File: src/rtl/traffic_pkg.sv
// traffic_pkg: light/direction codes and arbiter state encoding shared by the traffic arbiter.
package traffic_pkg;

    localparam logic [2:0] RED    = 3'b100;
    localparam logic [2:0] YELLOW = 3'b010;
    localparam logic [2:0] GREEN  = 3'b001;

    localparam logic [1:0] N = 2'd0;
    localparam logic [1:0] W = 2'd1;
    localparam logic [1:0] S = 2'd2;
    localparam logic [1:0] E = 2'd3;

    typedef enum logic [2:0] {
        ST_IDLE,
        ST_GREEN,
        ST_YELLOW,
        ST_ALLRED,
        ST_EMG
    } state_t;

    // Only the active approach can leave red; everything else is forced red.
    function automatic logic [2:0] light_of(input state_t st, input logic [1:0] dir, input logic [1:0] me);
        return (dir != me) ? RED :
               (st == ST_GREEN || st == ST_EMG) ? GREEN :
               (st == ST_YELLOW) ? YELLOW : RED;
    endfunction

endpackage

File: src/rtl/traffic_arbiter_rr_picker.sv
// rr_picker: combinational round-robin selector, first requesting approach after rr_ptr.
module rr_picker (
    input  logic [3:0] req,
    input  logic [1:0] rr_ptr,
    output logic [1:0] winner,
    output logic       any
);

    // Scan from the farthest offset down so the nearest requester after rr_ptr wins.
    always_comb begin
        winner = rr_ptr;
        any = |req;
        for (int i = 4; i >= 1; i--) begin
            if (req[2'(rr_ptr + 2'(i))]) winner = 2'(rr_ptr + 2'(i));
        end
    end

endmodule

File: src/rtl/traffic_arbiter.sv
// traffic_arbiter: four-way intersection controller with round-robin service and emergency preemption.
module traffic_arbiter
    import traffic_pkg::*;
#(
    parameter int MIN_GREEN = 4,
    parameter int MAX_GREEN = 15,
    parameter int YELLOW_T  = 3,
    parameter int ALLRED_T  = 1
) (
    input  logic       clk,
    input  logic       reset,
    input  logic [3:0] req,
    input  logic       emg_valid,
    input  logic [1:0] emg_dir,
    output logic       emg_ack,
    output logic [2:0] north_light,
    output logic [2:0] west_light,
    output logic [2:0] south_light,
    output logic [2:0] east_light,
    output logic [1:0] active_dir,
    output logic [3:0] phase_count
);

    localparam logic [3:0] MIN_LAST = 4'(MIN_GREEN - 1);
    localparam logic [3:0] MAX_LAST = 4'(MAX_GREEN - 1);
    localparam logic [3:0] YEL_LAST = 4'(YELLOW_T - 1);
    localparam logic [3:0] AR_LAST  = 4'(ALLRED_T - 1);

    state_t     state_q, state_d;
    logic [1:0] dir_q, dir_d, rr_q, rr_d;
    logic [3:0] cnt_q, cnt_d;
    logic [1:0] winner;
    logic       any, pick, emg_hold, others;

    rr_picker u_pick (
        .req    (req),
        .rr_ptr (rr_q),
        .winner (winner),
        .any    (any)
    );

    assign emg_hold = emg_valid && emg_dir == dir_q;
    assign others   = |(req & ~(4'b0001 << dir_q));

    always_comb begin
        state_d = state_q;
        dir_d = dir_q;
        rr_d = rr_q;
        pick = 1'b0;
        case (state_q)
            ST_IDLE:   pick = 1'b1;
            ST_GREEN: begin
                if (emg_valid) state_d = (emg_dir == dir_q) ? ST_EMG : ST_YELLOW;
                else if ((cnt_q >= MIN_LAST && !req[dir_q]) || (cnt_q >= MAX_LAST && others)) state_d = ST_YELLOW;
            end
            ST_YELLOW: if (cnt_q == YEL_LAST) state_d = ST_ALLRED;
            ST_ALLRED: if (cnt_q == AR_LAST) begin
                pick = 1'b1;
                state_d = ST_IDLE;
            end
            ST_EMG:    if (!emg_hold) state_d = ST_YELLOW;
            default:   state_d = ST_IDLE;
        endcase
        // Emergency outranks normal demand; only normal grants advance the rotation.
        if (pick && emg_valid) begin
            state_d = ST_EMG;
            dir_d = emg_dir;
        end else if (pick && any) begin
            state_d = ST_GREEN;
            dir_d = winner;
            rr_d = winner;
        end
        cnt_d = (state_d != state_q) ? 4'd0 : (cnt_q == 4'hF) ? cnt_q : cnt_q + 4'd1;
    end

    always_ff @(posedge clk or posedge reset) begin
        if (reset) begin
            state_q <= ST_IDLE;
            dir_q <= N;
            rr_q <= E;
            cnt_q <= 4'd0;
        end else begin
            state_q <= state_d;
            dir_q <= dir_d;
            rr_q <= rr_d;
            cnt_q <= cnt_d;
        end
    end

    assign emg_ack     = state_q == ST_EMG && emg_hold;
    assign active_dir  = dir_q;
    assign phase_count = cnt_q;
    assign north_light = light_of(state_q, dir_q, N);
    assign west_light  = light_of(state_q, dir_q, W);
    assign south_light = light_of(state_q, dir_q, S);
    assign east_light  = light_of(state_q, dir_q, E);

endmodule

File: config.mk
export PLATFORM = ihp-sg13g2
export DESIGN_NAME = traffic_arbiter
export DESIGN_NICKNAME = d
export VERILOG_FILES = /design/src/rtl/traffic_pkg.sv /design/src/rtl/traffic_arbiter_rr_picker.sv /design/src/rtl/traffic_arbiter.sv
export SDC_FILE = /design/constraint.sdc
export NUM_CORES = 1
export LEC_CHECK = 0
export ABC_AREA = 1
export BUFFER_PORTS_ARGS = -buffer_cell sg13g2_buf_2
export CELL_PAD_IN_SITES_DETAIL_PLACEMENT = 1
export CELL_PAD_IN_SITES_GLOBAL_PLACEMENT = 1
export CORE_MARGIN = 20
export CORE_UTILIZATION = 39
export DETAILED_ROUTE_END_ITERATION = 8
export PLACE_DENSITY_LB_ADDON = 0.1
export SYNTH_ARGS = -nofsm -noshare
export SYNTH_HDL_FRONTEND = slang
export SYNTH_SLANG_ARGS = --single-unit
File: constraint.sdc
create_clock -name clk -period 1.2 [get_ports clk]
set_clock_uncertainty 0.05 [all_clocks]
set_input_delay 0.12 -clock clk [delete_from_list [all_inputs] [get_ports clk]]
set_output_delay 0.12 -clock clk [all_outputs]
set_load 0.02 [all_outputs]
==> results.json, run 1 <==
{
  "synth.distinct_cells": 23,
  "worst_ep_required_time_ps": 1200,
  "p_leak_nw": 92.2,
  "route.metal3.wl_um": 1890,
  "yosys.area.top_type_share_pct": 30.8,
  "drv_fanout": 0,
  "slew_headroom_pct": 90.1,
  "post_synth.cell_area_avg_um2": 11.4,
  "dpl_cell_area_mm2": 0.00217,
  "critPathMaxFanout": 4,
  "fmax_mhz": 799,
  "vias_per_cell": 5.30,
  "port_buffers": 27,
  "final_nets": 240,
  "clk_path_buf_depth": 2,
  "timing.setup.tns_ps": -376,
  "gp_congestion": 0.468,
  "wl_per_cell_um": 22.7,
  "design_area_mm2": 0.00264,
  "hold_buffers": 0,
  "maxCapViolCount": 0,
  "cts-root-buf": "buf_2",
  "period_minus_slack_ps": 1250,
  "core-area_mm2": 0.00429,
  "grt_pass1_vias": 1190,
  "violations": "negative setup slack",
  "critPathSlowestCell": "dfrbpq_2",
  "remaining_drc_errors": 0,
  "ir_drop_mv": 8.29,
  "drive_gt1_share_pct": 45.7,
  "tap_cells": 0,
  "start_util_pct": 40.8,
  "die-area_mm2": 0.0114,
  "cp_cell_sequence": "buf_8 -> buf_8 -> nor3_2 -> inv_1 -> nand2_2 -> inv_2 -> nor2_1 -> nand2_1 -> nand2_2 -> nor2b_2 -> nor2b_2 -> nand2_2 -> nor2b_2",
  "synth-seq-cells": 11,
  "syn_area_mm2": 0.00175,
  "yosysTopAreaCell": "dfrbpq_1",
  "syn_inst": 153,
  "grt_usage_pct": 5.97,
  "critPathArrivalTime_ps": 1250,
  "wl_metal2_um": 3160,
  "vias": 1219,
  "drt_wl_total_um": 5220,
  "clock-sinks": 11,
  "syn_nets": 162,
  "status": "finished with violations",
  "clkLatencyLatePin_ps": 170,
  "crit_type": "flop to flop",
  "grt_max_degree": 9,
  "cp-end-kind": "flop",
  "final_util_pct": 61.6,
  "hold_class": "input pin to flop",
  "grt_pass1_wl_um": 7390,
  "antenna_found_initial": 0,
  "finalSetupViolations": 11,
  "overflow": 0,
  "cts_tree": "done",
  "r2r_setup_slack_ps": -50,
  "ios": 28,
  "worst_slack_ps": -51.7,
  "power_mw": 2.99,
  "slew_viol_final": 0,
  "routed.top_layer": "Metal4",
  "p_per_area_mw_per_mm2": 1130,
  "die_w_um": 107,
  "drtIter0Drc": 53,
  "ys.warnings.count": 1,
  "holdWs_ps": 120,
  "num_antenna_cells": 0,
  "floorplan.rows": 17,
  "htree_levels": 1,
  "fin_crit_sh_pct": 104,
  "numCtsBuffers": 3,
  "dp_hpwl_um": 3610,
  "ant_nets": 0,
  "rsz0062_at_grt": "yes",
  "ys_seq_area_share_pct": 30.8,
  "hold_viol": 0,
  "dr.pass1.iters": 4,
  "dr_wl_metal4_um": 173,
  "die_height_um": 107,
  "start_kind": "flop",
  "ys_top_cells_by_area": "dfrbpq_1 31%, nand2_1 10%, nor2_1 10%",
  "clkTransAtPathRegs_ps": 70,
  "worst_slew_pin_slew_ps": 249,
  "critPathMaxStageDelay_ps": 220,
  "syn_to_final_growth_pct": 51.0
}
## flip-flops by register name (all words and copies together), names as in the netlist
name / count
rr_q: 2
active_dir: 2
phase_count: 4
state_q: 3
## cells in the mapped netlist
| cell type | count |
|---|---|
| nor2_1 | 24 |
| xnor2_1 | 3 |
| dfrbpq_1 | 11 |
| buf_4 | 1 |
| nor4_2 | 1 |
| nand2b_1 | 1 |
| inv_2 | 2 |
| nor2b_2 | 6 |
| a21o_1 | 1 |
| nor3_1 | 5 |
| and3_1 | 1 |
| nor4_1 | 1 |
| inv_1 | 21 |
| nor2b_1 | 7 |
| o21ai_1 | 7 |
| nand2_2 | 4 |
| a21oi_1 | 13 |
| nand3_1 | 9 |
| nand2_1 | 25 |
| and2_1 | 1 |
| xor2_1 | 1 |
| nor2_2 | 7 |
| buf_2 | 1 |
## cell families after synthesis
group	count (synthesis)	share of synthesized area [%]
buf+inv	25	8.71
xor+xnor	4	3.32
flops	11	30.8
simple gates	92	46.1
compound gates	21	11.1
## layer usage
| layer | vias up | GRT usage (%) |
|---|---|---|
| Metal4 | 0 | 0 |
| Metal1 | 642 | - |
| Metal3 | 24 | 8.00 |
| Metal2 | 553 | 17.1 |
| Metal5 | - | 0 |
## path summary, 6_finish.rpt
path / from / to / cells after the start
min in group asynchronous: reset / phase_count[1] / 2
min reg2reg: rr_q[0] / rr_q[0] / 2
min: emg_dir[1] / active_dir[1] / 3
max in group asynchronous: reset / state_q[0] / 3
max: state_q[2] / phase_count[1] / 13
max reg2reg: state_q[2] / phase_count[1] / 13
## layout by cell type (no fill, tap or decap), types with 2 or more instances in the layout
| master | instances |
|---|---|
| nand2_1 | 15 |
| nor2_2 | 16 |
| buf_2 | 32 |
| nor2_1 | 15 |
| nor2b_2 | 11 |
| inv_4 | 2 |
| a21oi_1 | 11 |
| dfrbpq_2 | 10 |
| o21ai_1 | 7 |
| nor2b_1 | 2 |
| buf_1 | 38 |
| nand2_2 | 14 |
| xnor2_1 | 3 |
| inv_2 | 6 |
| nor3_2 | 3 |
| inv_1 | 16 |
| nand3_1 | 9 |
| a21oi_2 | 2 |
| nor3_1 | 2 |
| buf_8 | 8 |
## power breakdown
group / internal [mW] / switching, mW
registers: 0.719 / 0.111
logic: 0.963 / 1.06
clock network: 0.0527 / 0.0840
total: 1.73 / 1.25
## final cells by class
| class | count | area, µm² |
|---|---|---|
| sequential | 11 | 557 |
| clock buffer | 3 | 27.2 |
| timing repair buffer | 75 | 728 |
| multi-input combinational | 117 | 1180 |
| fill | 338 | 1650 |
| clock inverter | 1 | 5.44 |
| inverter | 23 | 147 |
## critical path, delay by kind of cell (launching register included)
| family | cells | cell delay [ps] |
|---|---|---|
| flip-flops | 1 | 220 |
| AND/OR/NAND/NOR | 9 | 590 |
| buffers and inverters | 4 | 270 |
## stage by stage
stage | setup WS (ps) | std cells
CTS | -6.81 | 223
global route | -188 | 230
global placement | -5.44 | 203
floorplan | 34.6 | 153
detailed placement | -14.5 | 203
finish | -51.7 | 230
## timing repair
action / in CTS / in global routing
hold endpoints to repair: 0 / 0
pin swaps: 8 / 16
setup buffers: 16 / 10
setup endpoints to repair: 17 / 22
resized for setup: 14 / 46
(Power assumes the default switching activity.)
==> run 2, diff against run 1 <==
CORE_UTILIZATION = 35   (was 39)
clock period = 1 ns   (was 1.2 ns; I/O delays follow)
==> run 2 against run 1 <==
Compared with the run above: the run still ends with negative setup slack unresolved; sequential share of layout area shrank 1.8 points; sequential power grew 20%; register-to-register slack got worse by 290 ps; wire length up 23%; first-iteration DRC count is 11% lower; via count increased by 19%; combinational power grew 32%; non-clock buffer count rose by 29; critical endpoint is now phase_count[2]; largest power group unchanged.
==> results.json, run 2 (synthesis gave the netlist of run 1 again) <==
{
  "status": "finished with violations",
  "violations": "negative setup slack",
  "largest_reg_flops": 4,
  "switching_share_pct": 43.4,
  "grt_pass1_wl_um": 9220,
  "nFillCells": 364,
  "gp_congestion": 0.483,
  "core-area_mm2": 0.00450,
  "slew_viol_final": 0,
  "r2r_cells": 12,
  "ir_drop_mv": 8.40,
  "min-delay-start": "emg_dir[0]",
  "drv_fanout": 0,
  "worst_ep_required_time_ps": 1000,
  "grt_usage_pct": 6.70,
  "final_common_cell": "buf_1",
  "clkLatencyLatePin_ps": 170,
  "htree_levels": 1,
  "clkPwrFrac_pct": 5.7,
  "critPathMaxFanout": 7,
  "vias_per_cell": 5.58,
  "hold_class": "input pin to flop",
  "port_buffers": 27,
  "clock-sinks": 11,
  "rsz0062_at_grt": "yes",
  "cts-root-buf": "buf_4",
  "crit_type": "flop to flop",
  "num_antenna_cells": 0,
  "grt_pass1_vias": 1414,
  "final_nets": 269,
  "start_util_pct": 38.8,
  "overflow": 0,
  "drtIter0Drc": 47,
  "grt_max_degree": 9,
  "p_switching_mw": 1.68,
  "dp_hpwl_um": 4070,
  "wl_per_cell_um": 24.8,
  "floorplan.rows": 17,
  "fin_crit_sh_pct": 134,
  "p_leak_nw": 86.2,
  "finalSetupViolations": 24,
  "dr.pass1.iters": 4,
  "holdPathEnd": "active_dir[0]",
  "drt_wl_total_um": 6420,
  "tap_cells": 0,
  "vias": 1446,
  "reg2reg_to": "phase_count[2]",
  "clk_path_buf_depth": 2,
  "antenna_found_initial": 0,
  "start_kind": "flop",
  "die-area_mm2": 0.0123,
  "period_minus_slack_ps": 1340,
  "ant_nets": 0,
  "power.internal_mw": 2.20,
  "slew_headroom_pct": 91.7,
  "maxCapViolCount": 0,
  "final_util_pct": 64.2,
  "worst_slack_ps": -338,
  "pwr-share-comb_pct": 68.5,
  "critPathMaxStageDelay_ps": 220,
  "remaining_drc_errors": 0,
  "syn_to_final_growth_pct": 65.2,
  "p_per_area_mw_per_mm2": 1340,
  "die_height_um": 111,
  "drive_gt1_share_pct": 42.9,
  "hold_viol": 0,
  "die_w_um": 111,
  "clkTransAtPathRegs_ps": 40,
  "critPathSlowestCell": "dfrbpq_2",
  "cts_tree": "done",
  "r2r_setup_slack_ps": -340,
  "fmax_mhz": 748,
  "cp_cell_sequence": "buf_1 -> nor2_2 -> nor2_1 -> nor2_2 -> nand2_2 -> nand2_2 -> nand3_1 -> nand2_2 -> nand3_1 -> nand2_1 -> nand2_2 -> nor2b_2",
  "cpMostUsedCell": "nand2_2",
  "mostFrequentLayoutCells": "64 x buf_1, 32 x buf_2, 16 x inv_1, 16 x nor2_2",
  "critPathArrivalTime_ps": 1340,
  "min_path_cells": 4,
  "seqPwrFrac_pct": 25.8,
  "cp-end-kind": "flop",
  "worst_slew_pin_slew_ps": 208,
  "reg2reg_from": "active_dir[1]",
  "timing.critical_path.from": "active_dir[1]",
  "numCtsBuffers": 3,
  "power_mw": 3.88,
  "ios": 28
}
run 2: cell type report:
class / count / area [µm²] / share of cell area [%]
Sequential cell: 11 / 557 / 19.3
Inverter: 23 / 147 / 5.08
Timing Repair Buffer: 104 / 943 / 32.6
Clock inverter: 1 / 5.44 / 0.188
Multi-Input combinational cell: 117 / 1190 / 41.3
Clock buffer: 3 / 43.5 / 1.51
run 2: stage by stage:
step	cells	instance area [µm²]	TNS [ps]	setup WS, ps	hold slack (ps)
3_3_place_gp	233	2410	-1450	-177	326
2_1_floorplan	153	1780	-604	-151	181
6_report	259	2890	-4030	-338	163
4_1_cts	260	2790	-2780	-238	158
3_5_place_dp	233	2410	-2350	-244	306
5_1_grt	259	2890	-5760	-429	181
run 2: power by group through the flow:
| stage | registers [mW] | clock network (mW) | logic, mW |
|---|---|---|---|
| after floorplan | 0.994 | 0 | 1.17 |
| after global placement | 0.993 | 0 | 1.82 |
| after detailed placement | 1.00 | 0 | 1.90 |
| after CTS | 0.996 | 0.222 | 2.39 |
| after global routing | 1.01 | 0.242 | 2.89 |
| final | 1.00 | 0.220 | 2.66 |
run 2: what timing repair did:
action	4_1_cts	5_1_grt
endpoints found under the setup margin	22	24
pin swaps	17	14
hold buffers	0	0
resized for setup	37	22
setup buffers	25	8
run 2: per-layer routing:
metal   part of all wire (%)  global-route usage [%]  wire [µm]  vias up
Metal5                     0                       0          0        -
Metal4                   3.6                   0.313        231        0
Metal3                    38                    9.20       2420       51
Metal2                    59                    18.6       3770      693
Metal1                     -                       -          -      702
run 2: how the worst max path moves through the flow:
stage | end
global route | phase_count[2]
CTS | phase_count[3]
finish | phase_count[2]
global placement | phase_count[1]
floorplan | phase_count[0]
detailed placement | phase_count[3]
run 2: critical path: cells and delay by family, from the launching register on:
kind,cells,cell delay (ps)
simple gates,11,860
flops,1,220
buf+inv,1,90
